## src/rtl/gcd_pkg.sv

```systemverilog
// Shared definitions for the GCD core and its operand feeder.
// Holds the datapath width and the feeder state encoding.
package gcd_pkg;

  localparam int GCD_WIDTH = 16;

  typedef enum logic [2:0] {
    IDLE  = 3'd0,
    REQ_A = 3'd1,
    REL_A = 3'd2,
    REQ_B = 3'd3,
    OUT   = 3'd4
  } feeder_state_t;

endpackage

```

## src/rtl/gcd_timeout_cnt.sv

```systemverilog
// Watchdog for a single core acknowledge wait.
// expired is high in the TIMEOUT-th enabled cycle after the last clear.
module gcd_timeout_cnt #(
  parameter int TIMEOUT = 262143
) (
  input  logic clk,
  input  logic reset,
  input  logic clear,
  input  logic enable,
  output logic expired
);

  localparam int W = $clog2(TIMEOUT + 1);
  localparam logic [W-1:0] LAST = W'(TIMEOUT - 1);

  logic [W-1:0] cnt_q;
  logic [W-1:0] cnt_d;

  // Saturates at LAST so a stalled wait keeps reporting expiry instead of wrapping.
  always_comb begin
    cnt_d = cnt_q;
    if (clear) begin
      cnt_d = '0;
    end else if (enable && (cnt_q != LAST)) begin
      cnt_d = cnt_q + 1'b1;
    end
  end

  always_ff @(posedge clk or negedge reset) begin
    if (!reset) begin
      cnt_q <= '0;
    end else begin
      cnt_q <= cnt_d;
    end
  end

  assign expired = enable && (cnt_q == LAST);

endmodule

```

## src/rtl/gcd_feeder.sv

```systemverilog
// Serialises an (A, B) operand pair onto the GCD core's req/ack bus and
// returns the result on a valid/ready port; zero operands bypass the core.
module gcd_feeder
  import gcd_pkg::*;
#(
  parameter int REQ_HOLD = 2,
  parameter int TIMEOUT  = 262143
) (
  input  logic                 clk,
  input  logic                 reset,
  input  logic                 in_valid,
  output logic                 in_ready,
  input  logic [GCD_WIDTH-1:0] in_a,
  input  logic [GCD_WIDTH-1:0] in_b,
  output logic                 out_valid,
  input  logic                 out_ready,
  output logic [GCD_WIDTH-1:0] out_c,
  output logic                 out_err,
  output logic                 gcd_req,
  output logic [GCD_WIDTH-1:0] gcd_ab,
  input  logic                 gcd_ack,
  input  logic [GCD_WIDTH-1:0] gcd_c
);

  localparam int HW = $clog2(REQ_HOLD + 1);
  localparam logic [HW-1:0] HOLD_LAST = HW'(REQ_HOLD - 1);

  feeder_state_t        state_q, state_d;
  logic [GCD_WIDTH-1:0] a_q, a_d;
  logic [GCD_WIDTH-1:0] b_q, b_d;
  logic [GCD_WIDTH-1:0] c_q, c_d;
  logic                 err_q, err_d;
  logic [HW-1:0]        hold_q, hold_d;

  logic timer_clear;
  logic timer_en;
  logic timer_expired;

  gcd_timeout_cnt #(.TIMEOUT(TIMEOUT)) u_timeout (
    .clk     (clk),
    .reset   (reset),
    .clear   (timer_clear),
    .enable  (timer_en),
    .expired (timer_expired)
  );

  assign timer_en = (state_q == REL_A) || (state_q == REQ_B);

  // Both ports: a transfer happens on the rising edge where valid and ready
  // are both 1; valid and its payload stay stable until that edge.
  always_comb begin
    state_d     = state_q;
    a_d         = a_q;
    b_d         = b_q;
    c_d         = c_q;
    err_d       = err_q;
    hold_d      = hold_q;
    timer_clear = 1'b0;
    case (state_q)
      IDLE: begin
        hold_d = '0;
        if (in_valid) begin
          a_d = in_a;
          b_d = in_b;
          // The subtractive core never terminates on a zero operand.
          if ((in_a == '0) || (in_b == '0)) begin
            c_d     = in_a | in_b;
            err_d   = 1'b0;
            state_d = OUT;
          end else begin
            state_d = REQ_A;
          end
        end
      end
      REQ_A: begin
        if (hold_q == HOLD_LAST) begin
          timer_clear = 1'b1;
          state_d     = REL_A;
        end else begin
          hold_d = hold_q + 1'b1;
        end
      end
      REL_A: begin
        if (gcd_ack) begin
          timer_clear = 1'b1;
          state_d     = REQ_B;
        end else if (timer_expired) begin
          c_d     = '0;
          err_d   = 1'b1;
          state_d = OUT;
        end
      end
      REQ_B: begin
        // An ack in the expiry cycle still delivers a valid result.
        if (gcd_ack) begin
          c_d     = gcd_c;
          err_d   = 1'b0;
          state_d = OUT;
        end else if (timer_expired) begin
          c_d     = '0;
          err_d   = 1'b1;
          state_d = OUT;
        end
      end
      OUT: begin
        if (out_ready) begin
          state_d = IDLE;
        end
      end
      default: state_d = IDLE;
    endcase
  end

  always_ff @(posedge clk or negedge reset) begin
    if (!reset) begin
      state_q <= IDLE;
      a_q     <= '0;
      b_q     <= '0;
      c_q     <= '0;
      err_q   <= 1'b0;
      hold_q  <= '0;
    end else begin
      state_q <= state_d;
      a_q     <= a_d;
      b_q     <= b_d;
      c_q     <= c_d;
      err_q   <= err_d;
      hold_q  <= hold_d;
    end
  end

  assign in_ready  = (state_q == IDLE);
  assign out_valid = (state_q == OUT);
  assign out_c     = c_q;
  assign out_err   = err_q;
  assign gcd_req   = (state_q == REQ_A) || (state_q == REQ_B);
  assign gcd_ab    = ((state_q == REQ_A) || (state_q == REL_A)) ? a_q :
                     (state_q == REQ_B) ? b_q : '0;

endmodule

```

## config.mk

```make
export PLATFORM = ihp-sg13g2
export DESIGN_NAME = gcd_feeder
export DESIGN_NICKNAME = d
export VERILOG_FILES = /design/src/rtl/gcd_pkg.sv /design/src/rtl/gcd_timeout_cnt.sv /design/src/rtl/gcd_feeder.sv
export SDC_FILE = /design/constraint.sdc
export NUM_CORES = 1
export LEC_CHECK = 0
export BUFFER_PORTS_ARGS = -buffer_cell sg13g2_buf_1
export CAP_MARGIN = 10
export CORE_UTILIZATION = 50
export CTS_CLUSTER_SIZE = 4
export DETAILED_ROUTE_END_ITERATION = 6
export PLACE_DENSITY = 0.85
export REMOVE_ABC_BUFFERS = 1
export SLEW_MARGIN = 20
export SYNTH_ARGS = -nofsm -noshare
export SYNTH_HDL_FRONTEND = slang
export SYNTH_SLANG_ARGS = --single-unit
```

## constraint.sdc

```tcl
create_clock -name clk -period 1.6 [get_ports clk]
set_input_delay 0.32 -clock clk [delete_from_list [all_inputs] [get_ports clk]]
set_output_delay 0.32 -clock clk [all_outputs]
set_load 0.02 [all_outputs]
```

## ihp-sg13g2_excerpts/config.mk

```make
# From ihp-sg13g2/config.mk (excerpt)
# A value set with ?= is a default, which the design's own settings replace.
export DONT_USE_CELLS += \
sg13g2_lgcp_1 \
sg13g2_sighold \
sg13g2_slgcp_1 \
sg13g2_dfrbp_2
export IO_PLACER_V ?= Metal2
export IO_PLACER_H ?= Metal3
export MIN_ROUTING_LAYER    ?= Metal2
export MAX_ROUTING_LAYER    ?= Metal5
```

## ihp-sg13g2_excerpts/tech.lef

```lef
# From ihp-sg13g2/lef/sg13g2_tech.lef (excerpt)
LAYER Metal1
  TYPE ROUTING ;
  DIRECTION HORIZONTAL ;
  PITCH 0.42 ;
  WIDTH 0.16 ;
END Metal1
LAYER Metal2
  TYPE ROUTING ;
  DIRECTION VERTICAL ;
  PITCH 0.48 ;
  WIDTH 0.20 ;
END Metal2
LAYER Metal3
  TYPE ROUTING ;
  DIRECTION HORIZONTAL ;
  PITCH 0.42 ;
  WIDTH 0.20 ;
END Metal3
LAYER Metal4
  TYPE ROUTING ;
  DIRECTION VERTICAL ;
  PITCH 0.48 ;
  WIDTH 0.20 ;
END Metal4
LAYER Metal5
  TYPE ROUTING ;
  DIRECTION HORIZONTAL ;
  PITCH 0.42 ;
  WIDTH 0.20 ;
END Metal5
# From ihp-sg13g2/lef/sg13g2_stdcell.lef (excerpt)
SITE CoreSite
  CLASS CORE ;
  SIZE 0.48 BY 3.78 ;
END CoreSite
```

## ihp-sg13g2_excerpts/setRC.tcl

```tcl
# From ihp-sg13g2/setRC.tcl (excerpt)
# kohm/um and pF/um, for estimates until the routed wires are extracted.
set_layer_rc -layer Metal2 -resistance 2.53519E-03 -capacitance 1.69121E-04
set_layer_rc -layer Metal3 -resistance 1.54329E-03 -capacitance 1.82832E-04
set_layer_rc -layer Metal4 -resistance 6.31424E-04 -capacitance 1.66454E-04
set_layer_rc -layer Metal5 -resistance 6.84051E-04 -capacitance 8.57431E-05
set_wire_rc -signal -resistance 2.07259E-03 -capacitance 1.73072E-04
set_wire_rc -clock -resistance 2.48603E-03 -capacitance 1.44812E-04
```

## ihp-sg13g2_excerpts/cells.lib

```liberty
/* Excerpt of the cell library that the flow read, with its values unchanged. It holds, for a
   selection of cell families, the type with the most instances after synthesis (run 1). Some cells
   of the worst setup path after synthesis (run 1) are included. Delay tables are given for some
   arcs of that path. Of an arc's conditions, only those that set its delay on the path are kept.
   Everything else is left out. */
/* ihp-sg13g2/lib/sg13g2_stdcell_typ_1p20V_25C.lib */
library (sg13g2_stdcell_typ_1p20V_25C) {
  delay_model : table_lookup;
  capacitive_load_unit (1,pf);
  leakage_power_unit : "1pW";
  time_unit : "1ns";
  voltage_unit : "1V";
  input_threshold_pct_fall : 50;
  input_threshold_pct_rise : 50;
  nom_temperature : 25;
  nom_voltage : 1.2;
  output_threshold_pct_fall : 50;
  output_threshold_pct_rise : 50;
  slew_lower_threshold_pct_fall : 20;
  slew_lower_threshold_pct_rise : 20;
  slew_upper_threshold_pct_fall : 80;
  slew_upper_threshold_pct_rise : 80;
  operating_conditions (sg13g2_stdcell_typ_1p20V_25C) {
    process : 1;
    temperature : 25;
    voltage : 1.2;
  }
  lu_table_template (TIMING_DELAY_7x7ds1) {
    variable_1 : input_net_transition;
    variable_2 : total_output_net_capacitance;
  }
  cell (sg13g2_a22oi_1) {
    area : 10.8486;
    pin (Y) {
      direction : "output";
      function : "!((A1*A2)+(B1*B2))";
      timing () {
        related_pin : "A2";
        timing_sense : negative_unate;
        timing_type : combinational;
        when : "(A1 * B1)";
        cell_fall (TIMING_DELAY_7x7ds1) {
          index_1 ("0.0186, 0.0966, 0.174, 0.3294, 0.6408, 1.263, 2.5074");
          index_2 ("0.001, 0.0234, 0.039, 0.0648, 0.108, 0.18, 0.3");
          values ( \
            "0.0483823, 0.143352, 0.207556, 0.313234, 0.489833, 0.783476, 1.27286", \
            "0.0785711, 0.180684, 0.24529, 0.35105, 0.527692, 0.821877, 1.31111", \
            "0.0991092, 0.213344, 0.280313, 0.387183, 0.563914, 0.857796, 1.34772", \
            "0.128457, 0.267354, 0.341973, 0.455268, 0.635353, 0.929886, 1.41931", \
            "0.169431, 0.35269, 0.443231, 0.572798, 0.768603, 1.07312, 1.56514", \
            "0.22376, 0.479604, 0.596449, 0.759849, 0.99071, 1.33081, 1.84813", \
            "0.296955, 0.653392, 0.818748, 1.03711, 1.3335, 1.7479, 2.33821" \
          );
        }
      }
    }
    pin (A1) {
      direction : "input";
      capacitance : 0.00310361;
      rise_capacitance : 0.00308057;
      fall_capacitance : 0.00312665;
    }
    pin (A2) {
      direction : "input";
      capacitance : 0.00309569;
      rise_capacitance : 0.00314706;
      fall_capacitance : 0.00304433;
    }
    pin (B1) {
      direction : "input";
      capacitance : 0.00303787;
      rise_capacitance : 0.00317505;
      fall_capacitance : 0.0029007;
    }
    pin (B2) {
      direction : "input";
      capacitance : 0.00301539;
      rise_capacitance : 0.00307879;
      fall_capacitance : 0.002952;
    }
  }
  cell (sg13g2_buf_4) {
    area : 14.5152;
    pin (X) {
      direction : "output";
      function : "A";
      timing () {
        related_pin : "A";
        timing_sense : positive_unate;
        timing_type : combinational;
        cell_rise (TIMING_DELAY_7x7ds1) {
          index_1 ("0.0186, 0.0966, 0.174, 0.3294, 0.6408, 1.263, 2.5074");
          index_2 ("0.001, 0.0936, 0.156, 0.2592, 0.432, 0.72, 1.2");
          values ( \
            "0.0708627, 0.146472, 0.190494, 0.262318, 0.382614, 0.582578, 0.915767", \
            "0.112562, 0.189354, 0.233147, 0.305124, 0.425221, 0.625319, 0.958699", \
            "0.142069, 0.221334, 0.264958, 0.336668, 0.456993, 0.657009, 0.989728", \
            "0.186016, 0.270647, 0.313167, 0.384914, 0.504516, 0.704125, 1.03711", \
            "0.250398, 0.343617, 0.387176, 0.458528, 0.576566, 0.774763, 1.10751", \
            "0.343592, 0.452729, 0.497676, 0.567669, 0.685707, 0.882699, 1.21466", \
            "0.476174, 0.609273, 0.659483, 0.731131, 0.84833, 1.04444, 1.3752" \
          );
        }
      }
    }
    pin (A) {
      direction : "input";
      capacitance : 0.00370215;
      rise_capacitance : 0.0038592;
      fall_capacitance : 0.00354511;
    }
  }
  cell (sg13g2_dfrbpq_1) {
    area : 48.9888;
    cell_leakage_power : 510.516;
    pin (Q) {
      direction : "output";
      function : "IQ";
    }
    pin (CLK) {
      direction : "input";
      capacitance : 0.00276968;
      rise_capacitance : 0.00296935;
      fall_capacitance : 0.00253673;
    }
    pin (D) {
      direction : "input";
      capacitance : 0.00141962;
      rise_capacitance : 0.00140953;
      fall_capacitance : 0.00142972;
    }
    pin (RESET_B) {
      direction : "input";
      capacitance : 0.00508666;
      rise_capacitance : 0.00509659;
      fall_capacitance : 0.00507838;
    }
    ff (IQ,IQN) {
      clear : "RESET_B'";
      clocked_on : "CLK";
      next_state : "D";
    }
  }
  cell (sg13g2_inv_1) {
    area : 5.4432;
    cell_leakage_power : 63.0032;
    pin (Y) {
      direction : "output";
      function : "!(A)";
    }
    pin (A) {
      direction : "input";
      capacitance : 0.00286745;
      rise_capacitance : 0.0029192;
      fall_capacitance : 0.00281571;
    }
  }
  cell (sg13g2_mux2_1) {
    area : 18.144;
    cell_leakage_power : 246.339;
    pin (X) {
      direction : "output";
      function : "(!S*A0)+(S*A1)";
    }
    pin (A0) {
      direction : "input";
      capacitance : 0.00278055;
      rise_capacitance : 0.00282301;
      fall_capacitance : 0.00273808;
    }
    pin (A1) {
      direction : "input";
      capacitance : 0.00288461;
      rise_capacitance : 0.0029269;
      fall_capacitance : 0.00284232;
    }
    pin (S) {
      direction : "input";
      capacitance : 0.00505031;
      rise_capacitance : 0.00509659;
      fall_capacitance : 0.00500403;
    }
  }
  cell (sg13g2_nor2_1) {
    area : 7.2576;
    pin (Y) {
      direction : "output";
      function : "!(A+B)";
      timing () {
        related_pin : "B";
        timing_sense : negative_unate;
        timing_type : combinational;
        cell_rise (TIMING_DELAY_7x7ds1) {
          index_1 ("0.0186, 0.0966, 0.174, 0.3294, 0.6408, 1.263, 2.5074");
          index_2 ("0.001, 0.0234, 0.039, 0.0648, 0.108, 0.18, 0.3");
          values ( \
            "0.0354437, 0.167884, 0.257977, 0.406183, 0.654438, 1.06774, 1.75696", \
            "0.0583183, 0.203188, 0.293381, 0.442158, 0.690831, 1.10461, 1.79402", \
            "0.0706742, 0.236449, 0.327929, 0.476635, 0.725244, 1.14, 1.82824", \
            "0.0875366, 0.294866, 0.395804, 0.54924, 0.798443, 1.21217, 1.90141", \
            "0.110238, 0.382659, 0.507416, 0.682432, 0.944948, 1.36212, 2.05097", \
            "0.139966, 0.503209, 0.664244, 0.885028, 1.19355, 1.64636, 2.34522", \
            "0.178398, 0.659607, 0.878351, 1.16965, 1.5666, 2.11326, 2.89652" \
          );
        }
      }
    }
    pin (A) {
      direction : "input";
      capacitance : 0.00304068;
      rise_capacitance : 0.00301218;
      fall_capacitance : 0.00306918;
    }
    pin (B) {
      direction : "input";
      capacitance : 0.00291906;
      rise_capacitance : 0.00299277;
      fall_capacitance : 0.00284534;
    }
  }
  cell (sg13g2_o21ai_1) {
    area : 9.072;
    cell_leakage_power : 126.64;
    pin (Y) {
      direction : "output";
      function : "!((A1+A2)*B1)";
    }
    pin (A1) {
      direction : "input";
      capacitance : 0.00337155;
      rise_capacitance : 0.00346418;
      fall_capacitance : 0.00327892;
    }
    pin (A2) {
      direction : "input";
      capacitance : 0.0033406;
      rise_capacitance : 0.00352754;
      fall_capacitance : 0.00315366;
    }
    pin (B1) {
      direction : "input";
      capacitance : 0.00320963;
      rise_capacitance : 0.00329962;
      fall_capacitance : 0.00311964;
    }
  }
}
```

**Word-level counts from Yosys, hierarchy flattened**

Index checks and enable logic that the tools add are counted.

- Input port bits: 53
- Register bits after elaboration: 72
- Word-level logic and storage cells: 68
- Output and inout bits: 36

- $add $sub $neg: 2
- Bitwise gates (word level): 1
- Eq/ne operators: 13
- Multiplexer cells: 29
- Reduce and logical (&&, ||, !) cells: 16

Operators by type and width:

| operator | count |
|---|---|
| $mux 16 | 7 |
| $pmux 16 s3 | 1 |
| $mux 18 | 2 |
| $logic_not 16->1 | 2 |
| $mux 3 | 7 |
| $add 18x1->18 const B | 1 |
| $eq 18x18->1 const B | 1 |
| $ne 18x18->1 const B | 1 |
| $or 16x16->16 | 1 |
| $pmux 3 s5 | 1 |
| $ne 2x2->1 const B | 4 |
| $mux 1 | 7 |
| $eq 3x2->1 const B | 2 |
| $logic_or 1x1->1 | 4 |
| $ne 2x1->1 const B | 2 |
| $pmux 2 s2 | 1 |
| $reduce_and 2->1 | 2 |
| $reduce_and 4->1 | 1 |
| $reduce_bool 2->1 | 2 |
| $eq 3x1->1 const B | 1 |
| $eq 3x3->1 const B | 1 |
| $logic_not 3->1 | 1 |
| $pmux 1 s3 | 1 |
| $reduce_and 3->1 | 1 |
| other kinds (6) | 7 |

**Depth between registers and ports, before layout**

Gate-level depths: netlist (run 1).

- Word-level depth: 6
- Depth in mapped cells: 8
- Mapped depth without buffers: 5

**Cells and area by module**

Synthesis (run 1) repeated with hierarchy kept, for this count alone.

- Cell total of the unflattened synthesis: 362
- Area total of the unflattened synthesis: 6,750.0 um^2

Modules (own cells, without submodules):

| module | area an instance (um^2) | seq. area each (um^2) | cells each | instances |
|---|---|---|---|---|
| gcd_feeder | 5,004.6 | 2,645.4 | 261 | 1 |
| gcd_timeout_cnt | 1,745.5 | 881.8 | 101 | 1 |

**Least setup slack after synthesis (run 1)**

OpenSTA, ideal clock, no wires.

- Path kind: register to output
- From: register state_q[1]
- To: output gcd_ab[10]
- Path slack: 309 ps
- Path buffers: 3
- Arrival time: 971 ps
- Data required time: 1,280 ps
- Cell stages (with the launch flop): 8
- Cells stage by stage: dfrbpq_1 > buf_4 > nand2b_1 > buf_4 > nor2_1 > buf_1 > a22oi_1 > inv_1

- Longest elaborated chain between the ends: 3
- Elaborated cells between the ends (all ways): 6
- Those cells by class: eq/ne: 3; mux: 2; reduce/logical: 1

Ends and longest elaborated chain:

| what | RTL line | RTL |
|---|---|---|
| from (decl) | gcd_feeder.sv:28 | `feeder_state_t state_q, state_d;` |
| from (signal assigned) | gcd_feeder.sv:123 | `state_q <= state_d;` |
| $eq 3x2->1 (tied with other cells) | gcd_feeder.sv:138 | `(state_q == REQ_B) ? b_q : '0;` |
| $mux 16 / $logic_or 1x1->1 (equally long branches) | gcd_feeder.sv:138, gcd_feeder.sv:137 |  |
| $mux 16 (*) | gcd_feeder.sv:137 | `assign gcd_ab = ((state_q == REQ_A) \|\| (state_q == REL_A)) ? a_q :` |
| to (decl) | gcd_feeder.sv:20 | `output logic [GCD_WIDTH-1:0] gcd_ab,` |

Mark *: on every way between the ends. The rest lies on a longest branch, timed or not.

**Worst setup path in the final report (run 1)**

- From: register state_q[2]
- To: output gcd_ab[10]

Same word-level chain as after synthesis.

**Cells and area after synthesis (run 1), for the excerpt's cell types**

Cells by type:

| library cell | count | area (um^2) |
|---|---|---|
| dfrbpq_1 | 72 | 3,527.2 |
| inv_1 | 57 | 310.3 |
| o21ai_1 | 54 | 489.9 |
| mux2_1 | 32 | 580.6 |
| nor2_1 | 23 | 166.9 |
| a22oi_1 | 18 | 195.3 |
| buf_4 | 7 | 101.6 |
| types not in the excerpt (28) | 125 | 1,480.6 |
| total | 388 | 6,852.3 |

**Worst setup path after synthesis (run 1), arc by arc**

OpenSTA, ideal clock, no wires.

- Path kind: register to output
- Launch clock arrival: 0.0000 ns

Arcs:

| library cell | timing arc | transitions | slew at the input (ns) | output load (pF) | cell delay (ns) | output arrival (ns) |
|---|---|---|---|---|---|---|
| dfrbpq_1 | CLK->Q | rise->rise | 0.0000 | 0.0039 | 0.1557 | 0.1557 |
| buf_4 | A->X | rise->rise | 0.0281 | 0.0291 | 0.0990 | 0.2546 |
| nand2b_1 | B->Y | rise->fall | 0.0461 | 0.0036 | 0.0573 | 0.3119 |
| buf_4 | A->X | fall->fall | 0.0383 | 0.0216 | 0.0862 | 0.3981 |
| nor2_1 | B->Y | fall->rise | 0.0320 | 0.0242 | 0.1787 | 0.5768 |
| buf_1 | A->X | rise->rise | 0.2145 | 0.0315 | 0.2016 | 0.7784 |
| a22oi_1 | A2->Y | rise->fall | 0.1373 | 0.0028 | 0.0982 | 0.8766 |
| inv_1 | A->Y | fall->rise | 0.0576 | 0.0200 | 0.0946 | 0.9712 |

- Arrival time: 0.9712 ns
- Data required time: 1.2800 ns
- Path slack: 0.3088 ns

==> impl_results.md, run 1 <==
- GRT Metal2 Usage: 0.215
- Worst vdd ir: 18.3 mV
- Sw power: 2.09 mW
- Status: finished with violations
- Critical Path Source: state_q[2]
- Total track usage: 0.0865
- Internal: 5.10 mW
- Fin area: 8080 um2
- Vias per cell: 6.22
- Critical path's slowest cell: dfrbpq_2
- Compound-Gate Fraction of Synth Area: 0.120
- Final #Nets: 577
- Simple logic cell fraction of the synthesized area: 0.158
- CTS buffer count: 17
- P per Cell Area: 890 nW/um2
- Cell Area, Synth: 6850 um2
- Critical Path Sink: gcd_ab[10]
- Starting DRT DRC Count: 256
- Metal3 Track Usage GR: 0.137
- Leak pwr: 370 nW
- I/O Pins: 89
- Sw Ratio: 0.291
- Most common cell in the synthesized netlist: dfrbpq_1
- CTS Hold Bufs: 0
- Power, Total: 7.20 mW
- Clk pin slew, worst setup/hold paths: 40 ps
- GRT Residual Overflow: 0
- Largest net degree at the start of global routing: 17
- Crit-path cells: nand2b_1 -> nor2_2 -> buf_4 -> a22oi_1 -> inv_1 -> buf_2
- Vias in the first global route: 3433
- DR vias: 3296
- Post-synth top flop: dfrbpq_1
- Reg2Reg Setup Slack: 250 ps
- Largest family of logic cells by synthesized area: simple AND/OR/NAND/NOR gates
- WP depth: 6
- Cells after Synth: 388
- Util after Layout: 0.611
- Hpwl dp: 11500 um
- CP Capture Type: primary output
- Synthesized flop and latch total: 72
- ANT cells: 0
- Area of the multi-input gates: 2770 um2
- Die Y: 152 um
- Synth top area cells: dfrbpq_1 51%, mux2_1 8.5%, o21ai_1 7.1%
- Final Slew Violations: 0
- Reg power frac: 0.507
- First-pass GRT wire length: 22400 um
- Row cnt: 30
- CP max FO: 8
- Post-detailed-route count of antenna-violating nets: 0
- Worst Hold Class: in2reg
- Xor-xnor portion of the synthesized cell area: 0.0360
- Setup TNS Final: 0 ps
- RR Startpoint: state_q[1]
- Clock period minus worst slack: 1560 ps
- Drt total wl: 14400 um
- Syn_area_per_cell: 17.7 um2
- Critical R2R Capture: out_c[5]
- N_taps: 0
- Crit share post-route: 0.973
- Yosys Warn Count: 1
- Rel. slew slack: 0.889
- Combinational group share of total power: 0.317
- Fin. Hold Viols: 0
- Synth-to-Final Area Change: 18.0%
- Layout cell share with drive strength beyond 1: 0.0906
- Max-fanout violation count: 1
- Worst-margin pin slew: 277 ps
- Initial core utilization: 0.518
- TritonCTS clock tree: built
- CP delay by family, top: buffers and inverters
- Metal4 Use GR: 0.00353
- Layout Cells excl Fill: 530
- Peak Freq: 642 MHz
- Final setup fails: 0
- CTS max path bufs: 2
- WP data required: 1280 ps
- CP startpoint kind: flop
- Drt pass-1 iters: 5
- Post-synth top cells: 72 x dfrbpq_1, 57 x inv_1, 54 x o21ai_1
- CTS HTree Levels: 4
- Root buf cell: buf_4
- Crit path DAT: 1240 ps
- Clock Latency Late Sink: 340 ps
- GRT busiest layer: Metal2
- Wire per inst: 27.3 um
- Register area share after synthesis: 0.515
- CTS Sinks: 72
- WP buf/inv: 3
- Fill cell count: 673
- Count of input and output buffers: 88
- Synth unique cells: 35
- Clock power share: 0.176
- CP peak stage delay: 210 ps
- Final Wtd Congestion: 0.550
- Seq. cell area: 3530 um2
- Initial antenna violation count: 0
- Top cell type's share of synthesized area: 0.515
- Max-cap violations: 0
- # placed instances: 501
- Core area: 13200 um2
- Multiplexer share of the synthesized area: 0.0876
- Reg2Reg Depth: 7
- Violated checks: fanout limit
- Area after DPL: 7580 um2
- Drt drc: 0
- DIE WIDTH: 152 um
- Area leader, netlist: dfrbpq_1
- Critical path class: reg2out
- Die area: 23100 um2
- Final Skew: 4.48 ps
-- layer usage --
metal   vias to the layer above  wire, um
Metal5                        -        46
Metal4                        2       832
Metal1                     1666         -
Metal3                      135      6330
Metal2                     1493      7240
-- how the worst min path moves through the flow --
stage | from | endpoint | cells past startpoint
5_1_grt | in_a[13] | a_q[13] | 2
3_5_place_dp | out_c[1] | out_c[1] | 2
2_1_floorplan | hold_q[1] | hold_q[1] | 1
3_3_place_gp | hold_q[1] | hold_q[1] | 1
6_report | in_a[13] | a_q[13] | 2
4_1_cts | in_b[2] | b_q[2] | 2
-- stage by stage --
step | setup WS (ps) | hold WS [ps]
6_report | 43.3 | 209
5_1_grt | -44.4 | 180
4_1_cts | 6.35 | 197
3_5_place_dp | 37.8 | 291
3_3_place_gp | 151 | 281
2_1_floorplan | -178 | 263
-- power groups by stage --
stage / Combinational, mW / Sequential [mW] / Clock (mW)
2_1_floorplan: 1.29 / 3.73 / 0
3_3_place_gp: 2.15 / 3.64 / 0
3_5_place_dp: 2.19 / 3.66 / 0
4_1_cts: 2.23 / 3.64 / 1.27
5_1_grt: 2.51 / 3.70 / 1.36
6_report: 2.28 / 3.65 / 1.27
-- what timing repair did --
action / 4_1_cts / 5_1_grt
gates resized for setup: 5 / 9
setup buffers: 0 / 4
setup endpoints to repair: 16 / 17
hold endpoints to repair: 0 / 0
pin swaps: 0 / 2
-- cells in the final DEF, fill, tap and decap left out, types with 5 or more instances in the layout --
cell and instances:
nor2_1 21, nand2_1 13, mux2_1 32, o21ai_1 54
nand4_1 8, buf_4 5, inv_1 65, nor4_2 9
buf_2 7, a22oi_1 18, buf_1 124, nand3_1 25
dfrbpq_1 71, xnor2_1 5, buf_8 17, a21oi_1 6
and2_1 6, nand2b_1 5, xor2_1 12
-- logic make-up after synthesis --
family	count (synthesis)
buf+inv	76
compound gates	84
xor+xnor	17
flops	72
mux	33
simple gates	106
-- worst register-to-register path: cells and delay by family, from the launching register on --
family	cells	stage delay (ps)
compound gates	2	180
buf+inv	2	320
flops	1	200
simple gates	3	530
-- layout make-up --
cell class,count,area share
clock inverter,8,0.00539
sequential,72,0.436
inverter,57,0.0384
clock buffer,17,0.0485
timing repair buffer,136,0.129
multi-input combinational,240,0.342
-- flip-flops by register name, summed over array words and instances, names as in the netlist --
name             flops
a_q                 16
b_q                 16
hold_q               2
out_c               16
out_err              1
state_q              3
u_timeout.cnt_q     18
Power figures use the tool's default switching activity.
==> run 2: changes to the inputs <==
Settings changed: CTS_BUF_LIST set to sg13g2_buf_2 sg13g2_buf_4 sg13g2_buf_8, MAX_ROUTING_LAYER set to Metal4.
==> impl_results.md, run 2 (synthesis results as in run 1) <==
- Commonest non-fill, non-tap cell in the layout: buf_1 (unchanged)
- CP max FO: 8 (unchanged)
- Internal: 5.10 mW (about the same)
- Pre-CTS setup slack: 37.8 ps (unchanged)
- Reg power frac: 0.507 (about the same)
- Commonest non-fill, non-tap cells in the layout: 124 x buf_1, 71 x dfrbpq_1, 65 x inv_1, 54 x o21ai_1, 32 x mux2_1 (unchanged)
- Starting DRT DRC Count: 252 (was 256)
- Peak Freq: 644 MHz (was 642 MHz)
- Wire per inst: 27.3 um (unchanged)
- Max-cap violations: 0 (unchanged)
- WP data required: 1280 ps (about the same)
- Die Y: 152 um (unchanged)
- TritonCTS clock tree: built (unchanged)
- Final #Nets: 577 (unchanged)
- Crit share post-route: 0.971 (was 0.973)
- Rel. slew slack: 0.889 (about the same)
- Die area: 23100 um2 (unchanged)
- CTS max path bufs: 2 (unchanged)
- Post-detailed-route count of antenna-violating nets: 0 (unchanged)
- Worst Hold End: b_q[11] (was a_q[13])
- Worst vdd ir: 18.3 mV (about the same)
- # placed instances: 501 (unchanged)
- Sw Ratio: 0.291 (about the same)
- Worst hold start: in_b[11] (was in_a[13])
- RR Startpoint: state_q[1] (unchanged)
- Max-fanout violation count: 1 (unchanged)
- Initial antenna violation count: 0 (unchanged)
- Layout Cells excl Fill: 530 (unchanged)
- Wl on Metal2: 7240 um (about the same)
- Largest net degree at the start of global routing: 17 (unchanged)
- P per Cell Area: 890 nW/um2 (about the same)
- Final Wtd Congestion: 0.687 (was 0.550)
- Core area: 13200 um2 (unchanged)
- Crit path DAT: 1230 ps (was 1240 ps)
- Metal4 wire len: 809 um (was 832 um)
- WHS: 208 ps (was 209 ps)
- Critical path class: reg2out (unchanged)
- Synth-to-Final Area Change: 18.0% (unchanged)
- Fin. Hold Viols: 0 (unchanged)
- GRT busiest layer: Metal2 (unchanged)
- ANT cells: 0 (unchanged)
- CTS Sinks: 72 (unchanged)
- Vias per cell: 6.25 (was 6.22)
- Top reg by flops: u_timeout.cnt_q (unchanged)
- Reg2Reg Depth: 7 (unchanged)
- Reg2Reg Setup Slack: 240 ps (was 250 ps)
- Wire length on Metal3: 6400 um (was 6330 um)
- Total track usage: 0.120 (was 0.0865)
- Critical R2R Capture: out_c[14] (was out_c[5])
- Max FFs per register: 18 (unchanged)
- Clock power share: 0.176 (about the same)
- GRT Residual Overflow: 0 (unchanged)
- Status: finished with violations (unchanged)
- Count of input and output buffers: 88 (unchanged)
- Violated checks: fanout limit (unchanged)
- N_taps: 0 (unchanged)
- Final Slew Violations: 0 (unchanged)
- GRT Metal2 Usage: 0.215 (about the same)
- Final Skew: 5.08 ps (was 4.48 ps)
- Sw power: 2.09 mW (about the same)
- Combinational group share of total power: 0.317 (about the same)
- Drt total wl: 14400 um (unchanged)
- Util after Layout: 0.611 (unchanged)
- CP Capture Type: primary output (unchanged)
- Fin area: 8080 um2 (unchanged)
- Hpwl dp: 11500 um (unchanged)
- Drt pass-1 iters: 4 (was 5)
- Vias in the first global route: 3449 (was 3433)
- Layout cell share with drive strength beyond 1: 0.0906 (unchanged)
- Leak pwr: 370 nW (unchanged)
- CTS buffer count: 17 (unchanged)
- I/O Pins: 89 (unchanged)
- Drt drc: 0 (unchanged)
- CTS HTree Levels: 4 (unchanged)
- Clock Latency Late Sink: 340 ps (about the same)
- Clock period minus worst slack: 1550 ps (was 1560 ps)
- Hold Path Stages: 2 (unchanged)
- Metal3 Track Usage GR: 0.137 (about the same)
- Worst Hold Class: in2reg (unchanged)
- First-pass GRT wire length: 22500 um (was 22400 um)
- Final setup fails: 0 (unchanged)
- DIE WIDTH: 152 um (unchanged)
- Clk pin slew, worst setup/hold paths: 40 ps (about the same)
- DR vias: 3314 (was 3296)
- CTS Hold Bufs: 0 (unchanged)
- Root buf cell: buf_4 (unchanged)
- CP startpoint kind: flop (unchanged)
- Row cnt: 30 (unchanged)
- Initial core utilization: 0.518 (unchanged)
- Final worst-path setup slack: 47.0 ps (was 43.3 ps)
- Area after DPL: 7580 um2 (unchanged)
- Worst-margin pin slew: 277 ps (about the same)
- Metal4 Use GR: 0.00334 (was 0.00353)
## run 2: cell counts in the layout (fill, tap and decap cells not counted)
Identical to the previous run, type by type.
## run 2: cell type report
class / count / area, um2
fill: 673 / 5140
sequential: 72 / 3530
multi-input combinational: 240 / 2770
timing repair buffer: 136 / 1050
clock buffer: 17 / 392
inverter: 57 / 310
clock inverter: 8 / 43.5
## run 2: critical path, stage by stage, from the launching register on
cell and delay (ps):
dfrbpq_2 220, nand2b_1 120, nor2_2 140, buf_4 160
a22oi_1 90, inv_1 50, buf_2 110
## run 2: timing repair
item	in CTS	in global routing
setup buffers	0	4
endpoints found under the setup margin	16	17
gates resized for setup	5	9
pin swaps	0	2
## run 2: worst max path at each step
stage                from    endpoint  slack (ps)  cells after the start
3_5_place_dp     in_a[15]   out_c[11]          40                      7
4_1_cts        state_q[2]   gcd_ab[4]           6                      6
5_1_grt        state_q[2]  gcd_ab[10]         -40                      6
3_3_place_gp     in_b[15]    out_c[9]         150                      7
6_report       state_q[2]  gcd_ab[10]          50                      6
2_1_floorplan  state_q[2]   gcd_ab[0]        -180                      4
## run 2: through the flow
| stage | power [mW] | TNS [ps] |
|---|---|---|
| 2_1_floorplan | 5.02 | -2850 |
| 3_3_place_gp | 5.79 | 0 |
| 3_5_place_dp | 5.86 | 0 |
| 4_1_cts | 7.15 | 0 |
| 5_1_grt | 7.57 | -192 |
| 6_report | 7.19 | 0 |
## run 2: power groups by stage
stage                     Clock (mW)  Combinational, mW  Sequential (mW)
final                           1.27               2.28             3.65
after detailed placement           0               2.19             3.66
after floorplan                    0               1.29             3.73
after global routing            1.36               2.51             3.70
after CTS                       1.27               2.23             3.64
after global placement             0               2.15             3.64
## run 2: per-layer routing
layer / part of all wire / vias to the layer above
Metal1: - / 1666
Metal2: 0.50 / 1507
Metal3: 0.44 / 141
Metal4: 0.056 / 0
Metal5: 0 / -
==> run 3: changes to the inputs <==
--- a/constraint.sdc
+++ b/constraint.sdc
@@ -3,2 +3,2 @@
 set_output_delay 0.32 -clock clk [all_outputs]
-set_load 0.02 [all_outputs]
+set_load 0.05 [all_outputs]
==> impl_results.md, run 3 (synthesis results as in run 1) <==
- Leak pwr: 364 nW (was 370 nW)
- P per Cell Area: 979 nW/um2 (was 890 nW/um2)
- Post-detailed-route count of antenna-violating nets: 0 (unchanged)
- Rel. slew slack: 0.856 (was 0.889)
- Final Wtd Congestion: 0.689 (was 0.687)
- Initial core utilization: 0.518 (unchanged)
- Synth-to-Final Area Change: 21.5% (was 18.0%)
- Commonest non-fill, non-tap cells in the layout: 114 x buf_1, 71 x dfrbpq_1, 65 x inv_1, 54 x o21ai_1, 33 x buf_8 (was 124 x buf_1, 71 x dfrbpq_1, 65 x inv_1, 54 x o21ai_1, 32 x mux2_1)
- Crit path DAT: 1230 ps (about the same)
- Max-cap violations: 0 (unchanged)
- CTS Hold Bufs: 0 (unchanged)
- First-pass GRT wire length: 23800 um (was 22500 um)
- Max FFs per register: 18 (unchanged)
- Drt total wl: 15300 um (was 14400 um)
- Util after Layout: 0.630 (was 0.611)
- Clock period minus worst slack: 1550 ps (about the same)
- CP Capture Type: primary output (unchanged)
- CTS Sinks: 72 (unchanged)
- Vias per cell: 6.22 (was 6.25)
- Largest net degree at the start of global routing: 17 (unchanged)
- CP startpoint kind: flop (unchanged)
- Seq. cell area: 3530 um2 (unchanged)
- WP data required: 1280 ps (about the same)
- Crit share post-route: 0.972 (was 0.971)
- WHS: 215 ps (was 208 ps)
- N_taps: 0 (unchanged)
- Worst-margin pin slew: 360 ps (was 277 ps)
- DR vias: 3301 (was 3314)
- TritonCTS clock tree: built (unchanged)
- Fill cell count: 661 (was 673)
- Max-fanout violation count: 1 (unchanged)
- CP max FO: 6 (was 8)
- ANT cells: 0 (unchanged)
- Top reg by flops: u_timeout.cnt_q (unchanged)
- Final Slew Violations: 0 (unchanged)
- CTS max path bufs: 2 (unchanged)
- CTS buffer count: 17 (unchanged)
- Critical path class: reg2out (unchanged)
- DIE WIDTH: 152 um (unchanged)
- Starting DRT DRC Count: 306 (was 252)
- Commonest non-fill, non-tap cell in the layout: buf_1 (unchanged)
- Initial antenna violation count: 0 (unchanged)
- Root buf cell: buf_4 (unchanged)
- Wire per inst: 28.8 um (was 27.3 um)
- Drt pass-1 iters: 5 (was 4)
- CTS HTree Levels: 4 (unchanged)
- Final Skew: 5.02 ps (was 5.08 ps)
- Drt drc: 0 (unchanged)
- Total track usage: 0.128 (was 0.120)
- Clk pin slew, worst setup/hold paths: 40 ps (about the same)
- Worst vdd ir: 11.9 mV (was 18.3 mV)
- RSZ-0062 raised after global routing: true
- Layout cell share with drive strength beyond 1: 0.107 (was 0.0906)
- Violated checks: fanout limit (unchanged)
- Final setup fails: 0 (unchanged)
- Hpwl dp: 12100 um (was 11500 um)
- Count of input and output buffers: 88 (unchanged)
- Row cnt: 30 (unchanged)
- Area of the multi-input gates: 2750 um2 (was 2770 um2)
- Core area: 13200 um2 (unchanged)
- I/O Pins: 89 (unchanged)
- Final #Nets: 578 (was 577)
- GRT Residual Overflow: 0 (unchanged)
- Worst Hold Class: in2reg (unchanged)
- Fin. Hold Viols: 0 (unchanged)
- Die Y: 152 um (unchanged)
- Peak Freq: 643 MHz (was 644 MHz)
- Die area: 23100 um2 (unchanged)
- Vias in the first global route: 3416 (was 3449)
- Status: finished with violations (unchanged)
- Clock Latency Late Sink: 340 ps (about the same)
-- run 3: cell count changes in the layout (fill, tap and decap cells not counted), sizes merged --
cell / before / now
buf: 153 / 154
-- run 3: critical path: stages, from the launching register on --
cell	delay [ps]
dfrbpq_1	210
xnor2_1	110
nor2_1	100
buf_2	110
buf_2	110
a22oi_1	90
inv_1	70
buf_8	100
-- run 3: layout make-up --
type / count / share of cell area
Sequential cell: 72 / 0.424
Multi-Input combinational cell: 240 / 0.331
Timing Repair Buffer: 137 / 0.156
Clock buffer: 17 / 0.0471
Inverter: 57 / 0.0373
Clock inverter: 8 / 0.00523
-- run 3: final timing paths --
check	startpoint	slack [ps]	end	cells past startpoint
max	state_q[1]	50	gcd_ab[10]	7
min	in_b[3]	210	b_q[3]	2
max reg2reg	state_q[1]	170	out_c[12]	7
min reg2reg	hold_q[1]	300	hold_q[1]	1
max in group asynchronous	reset	840	a_q[3]	3
min in group asynchronous	reset	360	out_c[2]	1
-- run 3: metrics by stage --
step           std cells  power (mW)  cell area, um2  TNS (ps)  setup WS (ps)
2_1_floorplan        369        5.54            6590    -20330           -388
3_3_place_gp         502        6.72            7840         0            138
3_5_place_dp         502        6.82            7840         0           68.8
4_1_cts              527        8.13            8280         0           10.5
5_1_grt              531        8.53            8330      -108          -29.0
6_report             531        8.15            8330         0           45.1
-- run 3: power breakdown --
group	internal (mW)	switching, mW
sequential	3.40	0.273
combinational	1.28	1.94
clock	0.768	0.491
total	5.45	2.71
-- run 3: timing repair --
item | in CTS | in global routing
cloned | 0 | 0
setup buffers | 0 | 4
endpoints found under the setup margin | 10 | 14
pin swaps | 0 | 1
resized for setup | 3 | 5
-- run 3: per-layer routing --
| layer | global-route usage | wire length (um) | part of all wire |
|---|---|---|---|
| Metal2 | 0.237 | 7930 | 0.52 |
| Metal4 | 0.00668 | 824 | 0.054 |
| Metal5 | - | 0 | 0 |
| Metal3 | 0.138 | 6550 | 0.43 |
